File: src/rtl/key_pkg.sv
// Shared types and width helpers for the key debouncer slice.
package key_pkg;

  typedef enum logic [1:0] {
    ST_IDLE,
    ST_PRESSED,
    ST_HELD
  } key_state_e;

  // STABLE_CNT is limited to 15, so a 4-bit difference counter always suffices.
  localparam int unsigned DIFF_W = 4;

  function automatic int unsigned cnt_w(input int unsigned max_val);
    return (max_val < 1) ? 1 : $clog2(max_val + 1);
  endfunction

endpackage

File: src/rtl/key_debounce_n_if.sv
// Key bus: raw active-low keys in, debounced level and event pulses out.
interface key_debounce_n_if #(
  parameter int unsigned N_KEYS = 3
);
  logic [N_KEYS-1:0] key_in;
  logic [N_KEYS-1:0] key_level;
  logic [N_KEYS-1:0] press_pulse;
  logic [N_KEYS-1:0] release_pulse;
  logic [N_KEYS-1:0] long_pulse;
  logic [N_KEYS-1:0] repeat_pulse;

  modport master (
    output key_in,
    input  key_level, press_pulse, release_pulse, long_pulse, repeat_pulse
  );

  modport slave (
    input  key_in,
    output key_level, press_pulse, release_pulse, long_pulse, repeat_pulse
  );
endinterface

File: src/rtl/key_chan.sv
// One key channel: 2-FF synchronizer, tick-sampled debounce, press/hold FSM.
module key_chan
  import key_pkg::*;
#(
  parameter int unsigned STABLE_CNT   = 3,
  parameter int unsigned LONG_TICKS   = 100,
  parameter int unsigned REPEAT_TICKS = 20,
  parameter int unsigned REPEAT_EN    = 1
) (
  input  logic clk,
  input  logic rst,
  input  logic tick,
  input  logic key_in,
  output logic key_level,
  output logic press_pulse,
  output logic release_pulse,
  output logic long_pulse,
  output logic repeat_pulse
);

  localparam int unsigned HOLD_MAX = (LONG_TICKS > REPEAT_TICKS) ? LONG_TICKS : REPEAT_TICKS;
  localparam int unsigned HOLD_W   = cnt_w(HOLD_MAX);
  localparam logic [DIFF_W-1:0] STABLE_M1 = DIFF_W'(STABLE_CNT - 1);
  localparam logic [HOLD_W-1:0] LONG_M1   = HOLD_W'(LONG_TICKS - 1);
  localparam logic [HOLD_W-1:0] REP_M1    = HOLD_W'(REPEAT_TICKS - 1);

  logic [1:0]        sync;
  logic [DIFF_W-1:0] diff_cnt;
  logic              level_d;
  logic              raw_press;
  logic              rise;
  logic              fall;
  key_state_e        state;
  logic [HOLD_W-1:0] hold_cnt;

  assign raw_press = ~sync[1];
  assign rise      = key_level & ~level_d;
  assign fall      = ~key_level & level_d;

  always_ff @(posedge clk or posedge rst) begin
    if (rst) begin
      sync      <= 2'b11;
      diff_cnt  <= '0;
      key_level <= 1'b0;
      level_d   <= 1'b0;
    end else begin
      sync    <= {sync[0], key_in};
      level_d <= key_level;
      if (tick) begin
        if (raw_press != key_level) begin
          if (diff_cnt == STABLE_M1) begin
            key_level <= ~key_level;
            diff_cnt  <= '0;
          end else begin
            diff_cnt <= diff_cnt + 1'b1;
          end
        end else begin
          diff_cnt <= '0;
        end
      end
    end
  end

  // Edges of key_level drive both the pulses and the FSM one cycle later.
  always_ff @(posedge clk or posedge rst) begin
    if (rst) begin
      state         <= ST_IDLE;
      hold_cnt      <= '0;
      press_pulse   <= 1'b0;
      release_pulse <= 1'b0;
      long_pulse    <= 1'b0;
      repeat_pulse  <= 1'b0;
    end else begin
      press_pulse   <= rise;
      release_pulse <= fall;
      long_pulse    <= 1'b0;
      repeat_pulse  <= 1'b0;
      if (fall) begin
        state    <= ST_IDLE;
        hold_cnt <= '0;
      end else begin
        case (state)
          ST_IDLE: begin
            if (rise) begin
              state    <= ST_PRESSED;
              hold_cnt <= '0;
            end
          end
          ST_PRESSED: begin
            if (tick) begin
              if (hold_cnt == LONG_M1) begin
                long_pulse <= 1'b1;
                state      <= ST_HELD;
                hold_cnt   <= '0;
              end else begin
                hold_cnt <= hold_cnt + 1'b1;
              end
            end
          end
          ST_HELD: begin
            if (REPEAT_EN != 0 && tick) begin
              if (hold_cnt == REP_M1) begin
                repeat_pulse <= 1'b1;
                hold_cnt     <= '0;
              end else begin
                hold_cnt <= hold_cnt + 1'b1;
              end
            end
          end
          default: begin
            state    <= ST_IDLE;
            hold_cnt <= '0;
          end
        endcase
      end
    end
  end

endmodule

File: src/rtl/key_debounce_n.sv
// Multi-key debouncer: one shared sample-tick divider feeding N_KEYS channels.
module key_debounce_n
  import key_pkg::*;
#(
  parameter int unsigned N_KEYS       = 3,
  parameter int unsigned TICK_DIV     = 500000,
  parameter int unsigned STABLE_CNT   = 3,
  parameter int unsigned LONG_TICKS   = 100,
  parameter int unsigned REPEAT_TICKS = 20,
  parameter int unsigned REPEAT_EN    = 1
) (
  input logic             clk,
  input logic             rst,
  key_debounce_n_if.slave bus
);

  localparam int unsigned TICK_W = cnt_w(TICK_DIV - 1);
  localparam logic [TICK_W-1:0] TICK_LAST = TICK_W'(TICK_DIV - 1);

  logic [TICK_W-1:0] tick_cnt;
  logic              tick;
  logic [N_KEYS-1:0] level_v;
  logic [N_KEYS-1:0] press_v;
  logic [N_KEYS-1:0] release_v;
  logic [N_KEYS-1:0] long_v;
  logic [N_KEYS-1:0] repeat_v;

  assign tick = (tick_cnt == TICK_LAST);

  always_ff @(posedge clk or posedge rst) begin
    if (rst) begin
      tick_cnt <= '0;
    end else if (tick) begin
      tick_cnt <= '0;
    end else begin
      tick_cnt <= tick_cnt + 1'b1;
    end
  end

  for (genvar g = 0; g < N_KEYS; g++) begin : g_chan
    key_chan #(
      .STABLE_CNT  (STABLE_CNT),
      .LONG_TICKS  (LONG_TICKS),
      .REPEAT_TICKS(REPEAT_TICKS),
      .REPEAT_EN   (REPEAT_EN)
    ) u_chan (
      .clk          (clk),
      .rst          (rst),
      .tick         (tick),
      .key_in       (bus.key_in[g]),
      .key_level    (level_v[g]),
      .press_pulse  (press_v[g]),
      .release_pulse(release_v[g]),
      .long_pulse   (long_v[g]),
      .repeat_pulse (repeat_v[g])
    );
  end

  assign bus.key_level     = level_v;
  assign bus.press_pulse   = press_v;
  assign bus.release_pulse = release_v;
  assign bus.long_pulse    = long_v;
  assign bus.repeat_pulse  = repeat_v;

endmodule

File: src/flat_wrapper.sv
// flat-port wrapper written by rule: the top's interface ports become plain ports
module key_debounce_n_flat import key_pkg::*;
#(
  parameter int unsigned N_KEYS       = 3,
  parameter int unsigned TICK_DIV     = 500000,
  parameter int unsigned STABLE_CNT   = 3,
  parameter int unsigned LONG_TICKS   = 100,
  parameter int unsigned REPEAT_TICKS = 20,
  parameter int unsigned REPEAT_EN    = 1
)
  (clk, rst, bus_key_in, bus_key_level, bus_press_pulse, bus_release_pulse, bus_long_pulse, bus_repeat_pulse);
  key_debounce_n_if #(.N_KEYS(N_KEYS)) bus_i ();
  input logic clk;
  input logic rst;
  input wire logic [$bits(bus_i.key_in)-1:0] bus_key_in;
  output wire logic [$bits(bus_i.key_level)-1:0] bus_key_level;
  output wire logic [$bits(bus_i.press_pulse)-1:0] bus_press_pulse;
  output wire logic [$bits(bus_i.release_pulse)-1:0] bus_release_pulse;
  output wire logic [$bits(bus_i.long_pulse)-1:0] bus_long_pulse;
  output wire logic [$bits(bus_i.repeat_pulse)-1:0] bus_repeat_pulse;
  assign bus_i.key_in = bus_key_in;
  assign bus_key_level = bus_i.key_level;
  assign bus_press_pulse = bus_i.press_pulse;
  assign bus_release_pulse = bus_i.release_pulse;
  assign bus_long_pulse = bus_i.long_pulse;
  assign bus_repeat_pulse = bus_i.repeat_pulse;
  key_debounce_n #(.N_KEYS(N_KEYS), .TICK_DIV(TICK_DIV), .STABLE_CNT(STABLE_CNT), .LONG_TICKS(LONG_TICKS), .REPEAT_TICKS(REPEAT_TICKS), .REPEAT_EN(REPEAT_EN)) u_core (.clk(clk), .rst(rst), .bus(bus_i));
endmodule
File: config.mk
export PLATFORM = asap7
export DESIGN_NAME = key_debounce_n_flat
export DESIGN_NICKNAME = d
export VERILOG_FILES = /design/src/rtl/key_pkg.sv /design/src/rtl/key_debounce_n_if.sv /design/src/rtl/key_chan.sv /design/src/rtl/key_debounce_n.sv /design/src/flat_wrapper.sv
export SDC_FILE = /design/constraint.sdc
export NUM_CORES = 1
export LEC_CHECK = 0
export ABC_AREA = 1
export BUFFER_PORTS_ARGS = -buffer_cell BUFx2_ASAP7_75t_R
export CORE_ASPECT_RATIO = 1.2
export CORE_MARGIN = 1.5
export CORE_UTILIZATION = 45
export CORNER = TC
export CTS_CLUSTER_SIZE = 10
export DETAILED_ROUTE_END_ITERATION = 8
export MAX_ROUTING_LAYER = M5
export PLACE_DENSITY = 0.68
export REMOVE_ABC_BUFFERS = 1
export SYNTH_ARGS = -nofsm -noshare
export SYNTH_HDL_FRONTEND = slang
export SYNTH_HIERARCHICAL = 1
export SYNTH_MINIMUM_KEEP_SIZE = 0
export SYNTH_SLANG_ARGS = --single-unit
File: constraint.sdc
# times in ps, capacitances in fF
create_clock -name clk -period 300 [get_ports clk]
set_input_delay 60 -clock clk [delete_from_list [all_inputs] [get_ports clk]]
set_output_delay 60 -clock clk [all_outputs]
set_load 2 [all_outputs]
File: asap7_excerpts/config.mk
# From asap7/config.mk (excerpt)
# A value set with ?= is a default, which the design's own settings replace.
export DONT_USE_CELLS          = *x1p*_ASAP7* *xp*_ASAP7*
export DONT_USE_CELLS          += SDF* ICG*
export PLACE_DENSITY ?= 0.60
export MIN_ROUTING_LAYER       ?= M2
export MIN_CLK_ROUTING_LAYER   ?= M4
export MAX_ROUTING_LAYER       ?= M7
File: asap7_excerpts/tech.lef
# From asap7/lef/asap7_tech_1x_201209.lef (excerpt)
LAYER M1
  TYPE ROUTING ;
  DIRECTION VERTICAL ;
  PITCH 0.036 ;
  WIDTH 0.018 ;
END M1
LAYER M2
  TYPE ROUTING ;
  DIRECTION HORIZONTAL ;
  WIDTH 0.018 ;
  PITCH 0.045 0.036 ;
END M2
LAYER M3
  TYPE ROUTING ;
  DIRECTION VERTICAL ;
  PITCH 0.036 ;
  WIDTH 0.018 ;
END M3
LAYER M4
  TYPE ROUTING ;
  DIRECTION HORIZONTAL ;
  PITCH 0.048 ;
  WIDTH 0.024 ;
END M4
LAYER M5
  TYPE ROUTING ;
  DIRECTION VERTICAL ;
  PITCH 0.048 ;
  WIDTH 0.024 ;
END M5
LAYER M6
  TYPE ROUTING ;
  DIRECTION HORIZONTAL ;
  PITCH 0.064 ;
  WIDTH 0.032 ;
END M6
LAYER M7
  TYPE ROUTING ;
  DIRECTION VERTICAL ;
  PITCH 0.064 ;
  WIDTH 0.032 ;
  TYPE ROUTING ;
  DIRECTION VERTICAL ;
END M7
# From asap7/lef/asap7sc7p5t_28_R_1x_220121a.lef (excerpt)
SITE asap7sc7p5t
  CLASS CORE ;
  SIZE 0.054 BY 0.270 ;
END asap7sc7p5t
File: asap7_excerpts/setRC.tcl
# From asap7/setRC.tcl (excerpt)
# kohm/um and fF/um, for estimates until the routed wires are extracted.
set_layer_rc -layer M2 -resistance 4.62311E-02 -capacitance 1.84542E-01
set_layer_rc -layer M3 -resistance 3.63251E-02 -capacitance 1.53955E-01
set_layer_rc -layer M4 -resistance 2.03083E-02 -capacitance 1.89434E-01
set_layer_rc -layer M5 -resistance 1.93005E-02 -capacitance 1.71593E-01
set_layer_rc -layer M6 -resistance 1.18619E-02 -capacitance 1.76146E-01
set_layer_rc -layer M7 -resistance 1.25311E-02 -capacitance 1.47030E-01
set_wire_rc -signal -resistance 3.23151E-02 -capacitance 1.73323E-01
set_wire_rc -clock -resistance 5.13971E-02 -capacitance 1.44549E-01
File: asap7_excerpts/cells.lib
/* An excerpt, not the whole library; the values are those that the flow read. Cells: for some kinds
   of gate, the type with the most instances after synthesis of the first run. Some cells of the
   worst setup path after synthesis of the first run are included. Delay tables are given for some
   arcs of that path, cut to the rows and columns near its slews and loads. All files have the units
   and conditions of the first. Everything else is left out. */
/* asap7/lib/NLDM/asap7sc7p5t_INVBUF_RVT_TT_nldm_220122.lib.gz */
library (asap7sc7p5t_INVBUF_RVT_TT_nldm_211120) {
  delay_model : table_lookup;
  capacitive_load_unit (1,ff);
  leakage_power_unit : "1pW";
  time_unit : "1ps";
  voltage_unit : "1V";
  input_threshold_pct_fall : 50;
  input_threshold_pct_rise : 50;
  nom_temperature : 25;
  nom_voltage : 0.7;
  output_threshold_pct_fall : 50;
  output_threshold_pct_rise : 50;
  slew_lower_threshold_pct_fall : 10;
  slew_lower_threshold_pct_rise : 10;
  slew_upper_threshold_pct_fall : 90;
  slew_upper_threshold_pct_rise : 90;
  operating_conditions (PVT_0P7V_25C) {
    process : 1;
    temperature : 25;
    voltage : 0.7;
  }
  lu_table_template (delay_template_7x7_x1) {
    variable_1 : input_net_transition;
    variable_2 : total_output_net_capacitance;
  }
  cell (BUFx2_ASAP7_75t_R) {
    area : 0.0729;
    pin (Y) {
      direction : output;
      function : "A";
      timing () {
        related_pin : "A";
        timing_sense : positive_unate;
        timing_type : combinational;
        cell_fall (delay_template_7x7_x1) {
          index_1 ("20, 40");
          index_2 ("5.76, 11.52");
          values ( \
            "32.0155, 41.7962", \
            "38.7057, 48.4234" \
          );
        }
      }
    }
    pin (A) {
      direction : input;
      capacitance : 0.534279;
      rise_capacitance : 0.534279;
      fall_capacitance : 0.53423;
    }
  }
  cell (INVx1_ASAP7_75t_R) {
    area : 0.04374;
    leakage_power () {
      value : 51.1588;
    }
    pin (Y) {
      direction : output;
      function : "!A";
    }
    pin (A) {
      direction : input;
      capacitance : 0.619928;
      rise_capacitance : 0.619928;
      fall_capacitance : 0.619647;
    }
  }
  cell (INVx4_ASAP7_75t_R) {
    area : 0.08748;
    pin (Y) {
      direction : output;
      function : "!A";
      timing () {
        related_pin : "A";
        timing_sense : negative_unate;
        timing_type : combinational;
        cell_fall (delay_template_7x7_x1) {
          index_1 ("40, 80");
          index_2 ("2.88, 5.76");
          values ( \
            "12.6876, 17.405", \
            "16.5167, 23.0462" \
          );
        }
      }
    }
    pin (A) {
      direction : input;
      capacitance : 2.33645;
      rise_capacitance : 2.3361;
      fall_capacitance : 2.33645;
    }
  }
}
/* asap7/lib/NLDM/asap7sc7p5t_SEQ_RVT_TT_nldm_220123.lib */
library (asap7sc7p5t_SEQ_RVT_TT_nldm_220123) {
  lu_table_template (delay_template_7x7) {
    variable_1 : input_net_transition;
    variable_2 : total_output_net_capacitance;
  }
  cell (DFFASRHQNx1_ASAP7_75t_R) {
    area : 0.37908;
    leakage_power () {
      value : 288.555;
    }
    pin (QN) {
      direction : output;
      function : "IQN";
      timing () {
        related_pin : "CLK";
        timing_sense : non_unate;
        timing_type : rising_edge;
        cell_rise (delay_template_7x7) {
          index_1 ("5, 10");
          index_2 ("1.44, 2.88, 5.76");
          values ( \
            "56.4726, 65.0016, 79.1087", \
            "58.1956, 66.7304, 80.8384" \
          );
        }
      }
    }
    pin (CLK) {
      direction : input;
      capacitance : 0.462899;
      rise_capacitance : 0.462899;
      fall_capacitance : 0.461096;
    }
    pin (D) {
      direction : input;
      capacitance : 0.561679;
      rise_capacitance : 0.561679;
      fall_capacitance : 0.558755;
    }
    pin (RESETN) {
      direction : input;
      capacitance : 0.73979;
      rise_capacitance : 0.73979;
      fall_capacitance : 0.737324;
    }
    pin (SETN) {
      direction : input;
      capacitance : 1.07945;
      rise_capacitance : 1.07724;
      fall_capacitance : 1.07945;
    }
    ff (IQN,IQNN) {
      clear : "!SETN";
      clocked_on : "CLK";
      next_state : "!D";
      preset : "!RESETN";
    }
  }
}
/* asap7/lib/NLDM/asap7sc7p5t_SIMPLE_RVT_TT_nldm_211120.lib.gz */
library (asap7sc7p5t_SIMPLE_RVT_TT_nldm_211120) {
  lu_table_template (delay_template_7x7_x1) {
    variable_1 : input_net_transition;
    variable_2 : total_output_net_capacitance;
  }
  cell (NAND2x1_ASAP7_75t_R) {
    area : 0.08748;
    leakage_power () {
      value : 91.2355;
    }
    pin (Y) {
      direction : output;
      function : "(!A) + (!B)";
    }
    pin (A) {
      direction : input;
      capacitance : 0.990183;
      rise_capacitance : 0.990183;
      fall_capacitance : 0.953971;
    }
    pin (B) {
      direction : input;
      capacitance : 0.990331;
      rise_capacitance : 0.988843;
      fall_capacitance : 0.990331;
    }
  }
  cell (NAND2x2_ASAP7_75t_R) {
    area : 0.1458;
    pin (Y) {
      direction : output;
      function : "(!A) + (!B)";
      timing () {
        related_pin : "B";
        timing_sense : negative_unate;
        timing_type : combinational;
        cell_rise (delay_template_7x7_x1) {
          index_1 ("5, 10, 20, 40");
          index_2 ("1.44, 2.88, 5.76");
          values ( \
            "8.55846, 11.6375, 17.5814", \
            "10.295, 13.3457, 19.2224", \
            "13.4508, 16.9193, 22.8014", \
            "17.9853, 22.6464, 30.0821" \
          );
        }
      }
    }
    pin (A) {
      direction : input;
      capacitance : 1.92205;
      rise_capacitance : 1.92205;
      fall_capacitance : 1.84754;
    }
    pin (B) {
      direction : input;
      capacitance : 2.03952;
      rise_capacitance : 2.03814;
      fall_capacitance : 2.03952;
    }
  }
  cell (NOR3x1_ASAP7_75t_R) {
    area : 0.16038;
    pin (Y) {
      direction : output;
      function : "(!A * !B * !C)";
      timing () {
        related_pin : "B";
        timing_sense : negative_unate;
        timing_type : combinational;
        cell_rise (delay_template_7x7_x1) {
          index_1 ("20, 40");
          index_2 ("0.72, 1.44");
          values ( \
            "15.1788, 18.3247", \
            "18.3293, 22.1281" \
          );
        }
      }
    }
    pin (A) {
      direction : input;
      capacitance : 1.31584;
      rise_capacitance : 1.31584;
      fall_capacitance : 1.31276;
    }
    pin (B) {
      direction : input;
      capacitance : 1.27821;
      rise_capacitance : 1.22697;
      fall_capacitance : 1.27821;
    }
    pin (C) {
      direction : input;
      capacitance : 1.2352;
      rise_capacitance : 1.17855;
      fall_capacitance : 1.2352;
    }
  }
  cell (OR2x2_ASAP7_75t_R) {
    area : 0.08748;
    pin (Y) {
      direction : output;
      function : "(A) + (B)";
      timing () {
        related_pin : "B";
        timing_sense : positive_unate;
        timing_type : combinational;
        cell_fall (delay_template_7x7_x1) {
          index_1 ("10, 20, 40");
          index_2 ("1.44, 2.88");
          values ( \
            "24.0987, 27.5225", \
            "27.3217, 30.7461", \
            "33.2661, 36.7419" \
          );
        }
      }
    }
    pin (A) {
      direction : input;
      capacitance : 0.506717;
      rise_capacitance : 0.495458;
      fall_capacitance : 0.506717;
    }
    pin (B) {
      direction : input;
      capacitance : 0.520764;
      rise_capacitance : 0.520764;
      fall_capacitance : 0.519559;
    }
  }
}
; The excerpt's cells in the synthesized netlist of the first run
[synth_cell_usage]
columns = cell_type, count, area_um2
row1 = INVx1, 92, 4.024
row2 = DFFASRHQNx1, 82, 31.085
row3 = NAND2x1, 77, 6.736
row4 = NAND2x2, 12, 1.750
row5 = NOR3x1, 11, 1.764
row6 = OR2x2, 3, 0.262
row7 = BUFx2, 3, 0.219
row8 = INVx4, 1, 0.087
row9 = other types (23), 291, 32.688
row10 = total, 572, 78.615

; Worst setup path after synthesis of the first run, arc by arc
; OpenSTA, ideal clock, no wires.
[synth_launch]
path_kind = register -> register
launch_clock_arrival_ps = 0.0
[synth_path_arcs]
columns = cell_type, pins, edge_in_out, input_slew_ps, output_load_fF, cell_delay_ps
row1 = DFFASRHQNx1, CLK -> QN, rise -> rise, 0.0, 3.26, 65.2
row2 = NOR2x2, A -> Y, rise -> fall, 42.5, 5.40, 27.8
row3 = NAND2x2, A -> Y, fall -> rise, 30.2, 8.12, 33.1
row4 = INVx4, A -> Y, rise -> fall, 45.2, 3.98, 15.1
row5 = NAND2x2, B -> Y, fall -> rise, 16.7, 4.57, 19.2
row6 = NOR3x2, B -> Y, rise -> fall, 33.0, 3.65, 23.5
row7 = BUFx2, A -> Y, fall -> fall, 25.0, 7.65, 36.9
row8 = NOR3x1, B -> Y, fall -> rise, 30.0, 1.02, 18.2
row9 = NOR2x1, B -> Y, rise -> fall, 19.8, 3.56, 22.0
row10 = OR2x2, B -> Y, fall -> fall, 31.5, 1.25, 30.3
row11 = OAI21x1, B -> Y, fall -> rise, 11.2, 0.56, 7.5
[synth_capture]
t_arrival_ps = 298.8
required_ps = 276.2
setup_slack_ps = -22.6

==> results_dict.tcl, run 1 <==
set metrics [dict create \
    worstPathArrival_ps 362 \
    synth_top_area_share_pct 39.5 \
    instances_no_fill 840 \
    synth_seq_cells 82 \
    yosysMostFrequentCell "INVx1" \
    track_usage_pct 7.82 \
    status "finished, violations left" \
    clock_path_buffers 2 \
    start_util_pct 45.6 \
    post_drt_via_cell_ratio 5.87 \
    diodes 0 \
    syn_inst 572 \
    worstMarginPinSlew_ps 166 \
    post-route-util_pct 54.3 \
    yosys_warnings 36 \
    clkLatencyLatePin_ps 66 \
    cts.sinks 82 \
    p_leak_nw 78.3 \
    violations "setup timing" \
    synth-main-ff-cell "DFFASRHQNx1" \
    via_count 4927 \
    finalSetupViolCount 4 \
    slowest_delay_ps 65 \
    path_delay_family "simple AND/OR/NAND/NOR gates" \
    hold_viol_final 0 \
    vdd.ir_drop.worst_mv 1.67 \
    synthTopCellsByArea "DFFASRHQNx1 40%, NAND2x1 8.6%, NOR2x1 7.3%" \
    maxCapViolCount 0 \
    slew_viol_final 0 \
    crit_fanout 6 \
    max-slew-margin-rel_pct 48.0 \
    clk_pin_slew_worst_paths_ps 29 \
    yosysTopAreaCell "DFFASRHQNx1" \
    die_area_um2 263 \
    die_y_um 17.5 \
    rsz0062_at_grt "yes" \
    drc_errors 0 \
    synth.cell_area_um2 78.6 \
    htreeDepth 3 \
    row_count 53 \
    fp.dieW_um 15.1 \
    worstPathRequired_ps 361 \
    gp_congestion 0.594 \
    crit_slowest_cell "DFFASRHQNx1" \
    synth_commonest_cells "92 x INVx1, 82 x DFFASRHQNx1, 77 x NAND2x1" \
    wl_mm 1.25 \
    path_cells "INVx1, NOR2x1, NAND2x1, INVx1, NAND2x1, NOR3x2, BUFx6f, NOR3x1, NOR2x1, BUFx3, AOI21x1, NOR2x1" \
    hpwl_um 997 \
    drt_iter0_markers 83 \
    crit_top_cell "NOR2x1" \
    dr.pass1.iters 3 \
    worst_slack_ps -1.34 \
    cp-end-kind "flip-flop" \
    grt_pass1_vias 4795 \
    seq_area_frac_synth_pct 39.5 \
    tritoncts "done" \
    drive_gt1_share_pct 25.3 \
    ant_nets 0 \
    worstSetupStartpointType "flip-flop" \
    worstHoldPathType "input pin to flip-flop" \
    path_buf_inv 4 \
    grt_start_max_net_pins 20 \
    syn_area_per_cell_um2 0.137 \
    synth_cell_types 31 \
    nets 734 \
    area_delta_synth_final_pct 19.0 \
    synthArstFlopShare_pct 100 \
    max_freq_mhz 3320 \
    fillers 916 \
    finalCritPeriodShare_pct 100 \
    routedWlPerCell_um 1.49 \
    wl_m2_um 462 \
    min_period_ps 301 \
    ioPinCount 20 \
    crit_type "flip-flop to flip-flop" \
    m3_length_um 720 \
    cts_buffers 9 \
    grt_first_pass_wirelength_mm 2.09 \
    p_per_area_nw_per_um2 4510 \
    skew_ps 5.03 \
    core_area_um2 172 \
    root_buffer "BUFx4" \
    placed_cells 801 \
    place.port_buffers 19 \
    gr-total-overflow 0 \
    routed-wl-m4_um 40 \
]
-- registers in the layout, summed over array words and instances, names as in the netlist --
register,flops
u_core/g_chan.u_chan/hold_cnt,21
u_core/tick_cnt,19
u_core/g_chan.u_chan/diff_cnt,12
u_core/g_chan.u_chan/state,6
u_core/g_chan.u_chan/sync,6
u_core/g_chan.u_chan/key_level,3
u_core/g_chan.u_chan/level_d,3
u_core/g_chan.u_chan/long_pulse,3
u_core/g_chan.u_chan/press_pulse,3
u_core/g_chan.u_chan/release_pulse,3
u_core/g_chan.u_chan/repeat_pulse,3
-- cell type report --
cell class	count	area (um^2)	share of cell area [%]
inverters	103	4.88	5.22
tie cells	82	3.59	3.83
multi-input cells	373	41.7	44.6
clock inverters	5	0.744	0.795
well taps	106	3.09	3.30
clock buffers	11	1.33	1.42
repair buffers	78	7.09	7.57
flip-flops and latches	82	31.1	33.2
-- path summary, 6_finish.rpt --
path	from	end	slack (ps)	cells past startpoint
min	bus_key_in[2]	u_core/g_chan[2].u_chan/sync[0]$_DFF_PP1_	7	2
max reg2reg	u_core/tick_cnt[9]$_DFF_PP0_	u_core/g_chan[2].u_chan/hold_cnt[0]$_DFFE_PP0P_	-1	12
max	u_core/tick_cnt[9]$_DFF_PP0_	u_core/g_chan[2].u_chan/hold_cnt[0]$_DFFE_PP0P_	-1	12
min in group asynchronous	rst	u_core/g_chan[2].u_chan/hold_cnt[4]$_DFFE_PP0P_	21	2
max in group asynchronous	rst	u_core/g_chan[1].u_chan/level_d$_DFF_PP0_	181	3
min reg2reg	u_core/g_chan[1].u_chan/sync[0]$_DFF_PP1_	u_core/g_chan[1].u_chan/sync[1]$_DFF_PP1_	46	1
-- what timing repair did --
action / CTS / global route
gates cloned: 0 / 1
hold buffers: 3 / 0
pin swaps: 1 / 9
endpoints found under the setup margin: 16 / 20
endpoints found under the hold margin: 3 / 0
setup buffers: 4 / 15
gates resized for setup: 0 / 9
-- cell families after synthesis --
group	after synthesis	synth area share (%)
simple gates	253	34.0
flops	82	39.5
xor+xnor	22	4.51
other cells	4	0.223
buf+inv	113	7.62
compound gates	98	14.1
-- stage by stage --
| stage | hold WS [ps] | power (mW) | setup TNS (ps) | cell area [um^2] | worst slack, ps |
|---|---|---|---|---|---|
| 2_1_floorplan | 46.6 | 0.205 | -1644 | 80.9 | -60.0 |
| 3_3_place_gp | 46.8 | 0.208 | -18.4 | 88.9 | -9.07 |
| 3_5_place_dp | 47.2 | 0.208 | -52.8 | 88.9 | -13.9 |
| 4_1_cts | 4.27 | 0.427 | 0 | 91.6 | 0.683 |
| 5_1_grt | 0.901 | 0.438 | -224 | 93.5 | -11.6 |
| 6_report | 6.60 | 0.422 | -3.17 | 93.5 | -1.34 |
-- cells in the final DEF (no fill, tap or decap), types with 12 or more instances in the layout --
| cell type | count |
|---|---|
| INVx1 | 91 |
| DFFASRHQNx1 | 82 |
| TIEHIx1 | 82 |
| NAND2x1 | 77 |
| NOR2x1 | 64 |
| BUFx3 | 48 |
| OAI21x1 | 39 |
| AOI21x1 | 30 |
| NAND3x1 | 23 |
| BUFx2 | 22 |
| AO21x1 | 22 |
| AND2x2 | 16 |
| NOR2x2 | 16 |
| AND3x1 | 14 |
| NAND2x2 | 12 |
| XNOR2x2 | 12 |
-- worst register-to-register path, stage delays in order (launching register included) --
cell,delay (ps)
DFFASRHQNx1,65
INVx1,18
NOR2x1,17
NAND2x1,20
INVx1,15
NAND2x1,23
NOR3x2,24
BUFx6f,28
NOR3x1,17
NOR2x1,20
BUFx3,25
AOI21x1,12
NOR2x1,13
-- power by group --
group	switching, mW	internal, mW
combinational	0.0157	0.00338
clock	0.126	0.0927
sequential	0.000606	0.183
total	0.142	0.279
-- routing by layer --
metal | up-vias | share of wire [%] | GRT usage, %
M1 | 2003 | - | -
M2 | 2798 | 37 | 11.8
M3 | 103 | 58 | 14.0
M4 | 23 | 3.2 | 1.39
M5 | 0 | 2.1 | 1.72
M6 | 0 | 0 | -
M7 | - | 0 | -
Note: power is estimated with default switching activity, not from simulation.
==> run 2, diff against run 1 <==
Settings changed: CTS_BUF_LIST from default to BUFx8_ASAP7_75t_R BUFx16f_ASAP7_75t_R, RECOVER_POWER from default to 25.
==> results_dict.tcl, run 2 (same netlist as run 1, synthesis figures left out) <==
set metrics [dict create \
    cts.sinks 82 \
    drc_errors 0 \
    fillers 920 \
    rsz0062_at_grt "yes" \
    multiInputGateArea_um2 41.7 \
    row_count 53 \
    final_common_cell "INVx1" \
    ioPinCount 20 \
    p_leak_nw 77.9 \
    htreeDepth 3 \
    largest_reg_flops 21 \
    drive_gt1_share_pct 24.5 \
    crit_type "flip-flop to flip-flop" \
    netSwitchingFraction_pct 32.6 \
    reg2reg_depth 11 \
    worst_slack_ps 5.23 \
    seq_area_um2 31.1 \
    clk_pin_slew_worst_paths_ps 19 \
    post_drt_via_cell_ratio 5.88 \
    grt_pass1_vias 4782 \
    drt_iter0_markers 83 \
    hpwl_um 997 \
    wl_mm 1.24 \
    max-slew-margin-rel_pct 47.8 \
    slew_viol_final 0 \
    diodes 0 \
    core_area_um2 172 \
    p_int_mw 0.302 \
    finalSetupViolCount 0 \
    worstHoldPathType "input pin to flip-flop" \
    regToRegSetupSlack_ps 5 \
    fp.dieW_um 15.1 \
    hold_viol_final 0 \
    hold_end "u_core/g_chan[2].u_chan/sync[0]$_DFF_PP1_" \
    grt_start_max_net_pins 20 \
    maxCapViolCount 0 \
    root_buffer "BUFx8" \
    max_freq_mhz 3390 \
    finalCritPeriodShare_pct 98.3 \
    combPwrFrac_pct 4.1 \
    min_from "bus_key_in[2]" \
    final_cell_mix "91 x INVx1, 82 x DFFASRHQNx1, 82 x TIEHIx1" \
    place.port_buffers 19 \
    worstPathArrival_ps 332 \
    skew_ps 4.48 \
    net-switching-power_mw 0.146 \
    worstSetupStartpointType "flip-flop" \
    dr.pass1.iters 4 \
    ant_nets 0 \
    worstPathRequired_ps 337 \
    p_per_area_nw_per_um2 4800 \
    finalPower_mw 0.448 \
    status "finished, final reports clean" \
    die_area_um2 263 \
    seqPwrFrac_pct 41.3 \
    cts_buffers 9 \
    dp_slack_ps -13.9 \
    top_regs "u_core/g_chan.u_chan/hold_cnt (21), u_core/tick_cnt (19), u_core/g_chan.u_chan/diff_cnt (12)" \
    clkPwrFrac_pct 54.6 \
    regMostFlops "u_core/g_chan.u_chan/hold_cnt" \
    gp_congestion 0.594 \
    reg2reg_to "u_core/g_chan[2].u_chan/diff_cnt[1]$_DFFE_PP0P_" \
    gr-total-overflow 0 \
    worstMarginPinSlew_ps 167 \
    cp-end-kind "flip-flop" \
    vdd.ir_drop.worst_mv 2.85 \
    clkLatencyLatePin_ps 56 \
    crit_fanout 7 \
    area_delta_synth_final_pct 18.7 \
    grt_first_pass_wirelength_mm 2.09 \
    via_count 4890 \
    min_period_ps 295 \
    routedWlPerCell_um 1.49 \
    r2r-start "u_core/tick_cnt[9]$_DFF_PP0_" \
    die_y_um 17.5 \
    holdPathStages 1 \
    start_util_pct 45.6 \
    nets 726 \
    tritoncts "done" \
    track_usage_pct 7.81 \
    clock_path_buffers 2 \
]
-- run 2: worst max-delay path, cell delays in order (launching register included) --
cell and delay [ps]:
DFFASRHQNx1 63, INVx1 19, NOR2x1 17, NAND2x1 19, INVx1 15, NAND2x1 21
NOR3x2 22, BUFx6f 26, BUFx12f 19, AND3x1 16, INVx1 12, AND3x1 26
-- run 2: layout make-up --
| cell class | instances | area share, % |
|---|---|---|
| clock buffers | 9 | 1.69 |
| inverters | 103 | 5.23 |
| clock inverters | 7 | 0.922 |
| tie cells | 82 | 3.84 |
| flip-flops and latches | 82 | 33.3 |
| multi-input cells | 373 | 44.7 |
| well taps | 106 | 3.31 |
| repair buffers | 70 | 6.95 |
-- run 2: how the worst max path moves through the flow --
stage | depth (start not counted) | slack, ps | from | endpoint
global route | 11 | -7 | u_core/tick_cnt[9]$_DFF_PP0_ | u_core/g_chan[2].u_chan/diff_cnt[1]$_DFFE_PP0P_
finish | 11 | 5 | u_core/tick_cnt[9]$_DFF_PP0_ | u_core/g_chan[2].u_chan/diff_cnt[1]$_DFFE_PP0P_
global placement | 10 | -9 | u_core/tick_cnt[8]$_DFF_PP0_ | u_core/g_chan[0].u_chan/hold_cnt[3]$_DFFE_PP0P_
CTS | 11 | 0.3 | u_core/tick_cnt[9]$_DFF_PP0_ | u_core/g_chan[2].u_chan/diff_cnt[1]$_DFFE_PP0P_
detailed placement | 10 | -14 | u_core/tick_cnt[8]$_DFF_PP0_ | u_core/g_chan[0].u_chan/hold_cnt[3]$_DFFE_PP0P_
floorplan | 8 | -60 | u_core/tick_cnt[0]$_DFF_PP0_ | u_core/g_chan[0].u_chan/hold_cnt[0]$_DFFE_PP0P_
-- run 2: stage by stage --
stage / setup TNS, ps / instances / utilization, % / area, um^2 / hold slack [ps]
floorplan: -1644 / 640 / - / 80.9 / 46.6
global placement: -18.4 / 801 / 51.6 / 88.9 / 46.8
detailed placement: -52.8 / 801 / 51.6 / 88.9 / 47.2
CTS: 0 / 820 / 53.2 / 91.7 / 2.49
global route: -46.0 / 832 / 54.2 / 93.3 / 0.823
finish: 0 / 832 / 54.2 / 93.3 / 4.27
-- run 2: power by group through the flow --
stage,Sequential [mW],Clock [mW],Combinational (mW)
after floorplan,0.190,0,0.0146
after global placement,0.190,0,0.0181
after detailed placement,0.190,0,0.0182
after CTS,0.185,0.250,0.0183
after global routing,0.185,0.259,0.0202
final,0.185,0.245,0.0185
-- run 2: repair_timing --
| action | 4_1_cts | 5_1_grt |
|---|---|---|
| resized for setup | 0 | 8 |
| hold buffers | 0 | 0 |
| setup buffers | 3 | 12 |
| endpoints found under the hold margin | 0 | 0 |
| pin swaps | 0 | 6 |
| setup endpoints to repair | 12 | 20 |
-- run 2: routing by layer --
| layer | vias to the layer above | global-route usage, % | part of all wire, % | wire length (um) |
|---|---|---|---|---|
| M3 | 106 | 13.9 | 58 | 717 |
| M2 | 2774 | 11.8 | 37 | 457 |
| M5 | 0 | 1.64 | 1.9 | 23 |
| M6 | 0 | - | 0 | 0 |
| M1 | 1987 | - | - | - |
| M4 | 23 | 1.45 | 3.6 | 45 |
| M7 | - | - | 0 | 0 |
==> run 3, diff against run 2 <==
Settings changed: SETUP_SLACK_MARGIN from default to 15.0.
==> results_dict.tcl, run 3 (same netlist as run 1, synthesis figures left out) <==
set metrics [dict create \
    start_util_pct 45.6 \
    tritoncts "done" \
    maxCapViolCount 0 \
    place.port_buffers 19 \
    row_count 53 \
    min_period_ps 294 \
    worstPathArrival_ps 331 \
    diodes 0 \
    regToRegSetupSlack_ps 6 \
    largest_reg_flops 21 \
    crit_fanout 7 \
    dp_slack_ps -13.9 \
    ant_nets 0 \
    gp_congestion 0.594 \
    grt_pass1_vias 4851 \
    nets 738 \
    worstHoldPathType "input pin to flip-flop" \
    cp-end-kind "flip-flop" \
    drc_errors 0 \
    p_leak_nw 82.9 \
    status "finished, final reports clean" \
    placed_cells 801 \
    worstSetupStartpointType "flip-flop" \
    path_cells "INVx1, NOR2x1, NAND2x1, INVx1, NAND2x1, NOR3x2, BUFx6f, BUFx6f, AND3x1, INVx1, AND3x1" \
    clkLatencyLatePin_ps 56 \
    regMostFlops "u_core/g_chan.u_chan/hold_cnt" \
    wl_mm 1.28 \
    worstPathRequired_ps 337 \
    grt_first_pass_wirelength_mm 2.14 \
    cts.sinks 82 \
    startpoint "u_core/tick_cnt[9]$_DFF_PP0_" \
    finalSetupViolCount 0 \
    max-slew-margin-rel_pct 47.8 \
    multiInputGateArea_um2 42.3 \
    cts_buffers 9 \
    holdPathStages 1 \
    clock_path_buffers 2 \
    reg2reg_to "u_core/g_chan[2].u_chan/diff_cnt[1]$_DFFE_PP0P_" \
    skew_ps 4.47 \
    path_buf_inv 5 \
    via_count 4915 \
    core_area_um2 172 \
    finalCritPeriodShare_pct 98.0 \
    reg2reg_depth 11 \
    hpwl_um 997 \
    clk_pin_slew_worst_paths_ps 19 \
    crit_slowest_cell "DFFASRHQNx1" \
    crit_type "flip-flop to flip-flop" \
    worstMarginPinSlew_ps 167 \
    fin_hold_ws_ps 4.34 \
    final_common_cell "INVx1" \
    worst_slack_ps 5.99 \
    fillers 913 \
    path_delay_family "simple AND/OR/NAND/NOR gates" \
    p_per_area_nw_per_um2 4700 \
    rsz0062_at_grt "yes" \
    post_drt_via_cell_ratio 5.82 \
    track_usage_pct 7.98 \
    area_delta_synth_final_pct 21.2 \
    vdd.ir_drop.worst_mv 2.97 \
    slew_viol_final 0 \
    seq_area_um2 31.1 \
    hold_viol_final 0 \
    instances_no_fill 844 \
    slowest_delay_ps 63 \
    dr.pass1.iters 2 \
    crit_end "u_core/g_chan[2].u_chan/diff_cnt[1]$_DFFE_PP0P_" \
    crit_top_cell "INVx1" \
    fp.dieW_um 15.1 \
    cp.depth 11 \
    ioPinCount 20 \
    drt_iter0_markers 83 \
    max_freq_mhz 3400 \
    root_buffer "BUFx8" \
    htreeDepth 3 \
    die_area_um2 263 \
    grt_start_max_net_pins 20 \
    die_y_um 17.5 \
    top_regs "u_core/g_chan.u_chan/hold_cnt (21), u_core/tick_cnt (19), u_core/g_chan.u_chan/diff_cnt (12)" \
    final_cell_mix "86 x INVx1, 82 x DFFASRHQNx1, 82 x TIEHIx1" \
    routedWlPerCell_um 1.51 \
    gr-total-overflow 0 \
    r2r-start "u_core/tick_cnt[9]$_DFF_PP0_" \
    drive_gt1_share_pct 27.8 \
]
==> run 3: cell count changes in the layout (fill, tap and decap cells not counted), sizes merged <==
cell,delta
BUF,+12
==> run 3: stage by stage <==
| stage | TNS, ps | util (%) | total power [mW] | cell area (um^2) |
|---|---|---|---|---|
| global route | -48.8 | 55.3 | 0.464 | 95.3 |
| finish | 0 | 55.3 | 0.448 | 95.3 |
| detailed placement | -52.8 | 51.6 | 0.208 | 88.9 |
| global placement | -18.4 | 51.6 | 0.208 | 88.9 |
| CTS | 0 | 54.3 | 0.453 | 93.5 |
| floorplan | -1644 | - | 0.205 | 80.9 |
==> run 3: power by group <==
group	switching [mW]	leakage, nW	internal (mW)
logic	0.0156	68.0	0.00289
clock network	0.130	2.91	0.115
registers	0.000612	11.9	0.184
==> run 3: timing repair <==
action / CTS / global route
gates resized for setup: 7 / 29
hold buffers: 0 / 0
gates cloned: 2 / 1
endpoints found under the hold margin: 0 / 0
pin swaps: 16 / 10
setup endpoints to repair: 38 / 41
setup buffers: 18 / 6
==> run 3: area by class of cell <==
| class | count | share of cell area (%) |
|---|---|---|
| multi-input combinational | 373 | 44.3 |
| sequential | 82 | 32.6 |
| timing repair buffer | 82 | 8.28 |
| inverter | 103 | 5.22 |
| tie | 82 | 3.76 |
| tap | 106 | 3.24 |
| clock buffer | 9 | 1.65 |
| clock inverter | 7 | 0.903 |
==> run 3: per-layer routing <==
metal | GRT usage, % | routed length, um
M2 | 12.0 | 464
M3 | 14.3 | 747
M4 | 1.45 | 41
M5 | 1.64 | 23
M6 | - | 0
M7 | - | 0
==> run 3: how the worst min path moves through the flow <==
stage,start,endpoint,slack [ps]
3_5_place_dp,u_core/g_chan[1].u_chan/sync[0]$_DFF_PP1_,u_core/g_chan[1].u_chan/sync[1]$_DFF_PP1_,47
2_1_floorplan,u_core/g_chan[0].u_chan/sync[0]$_DFF_PP1_,u_core/g_chan[0].u_chan/sync[1]$_DFF_PP1_,47
6_report,bus_key_in[2],u_core/g_chan[2].u_chan/sync[0]$_DFF_PP1_,4
4_1_cts,bus_key_in[2],u_core/g_chan[2].u_chan/sync[0]$_DFF_PP1_,2
3_3_place_gp,u_core/g_chan[0].u_chan/sync[0]$_DFF_PP1_,u_core/g_chan[0].u_chan/sync[1]$_DFF_PP1_,47
5_1_grt,bus_key_in[2],u_core/g_chan[2].u_chan/sync[0]$_DFF_PP1_,0.8
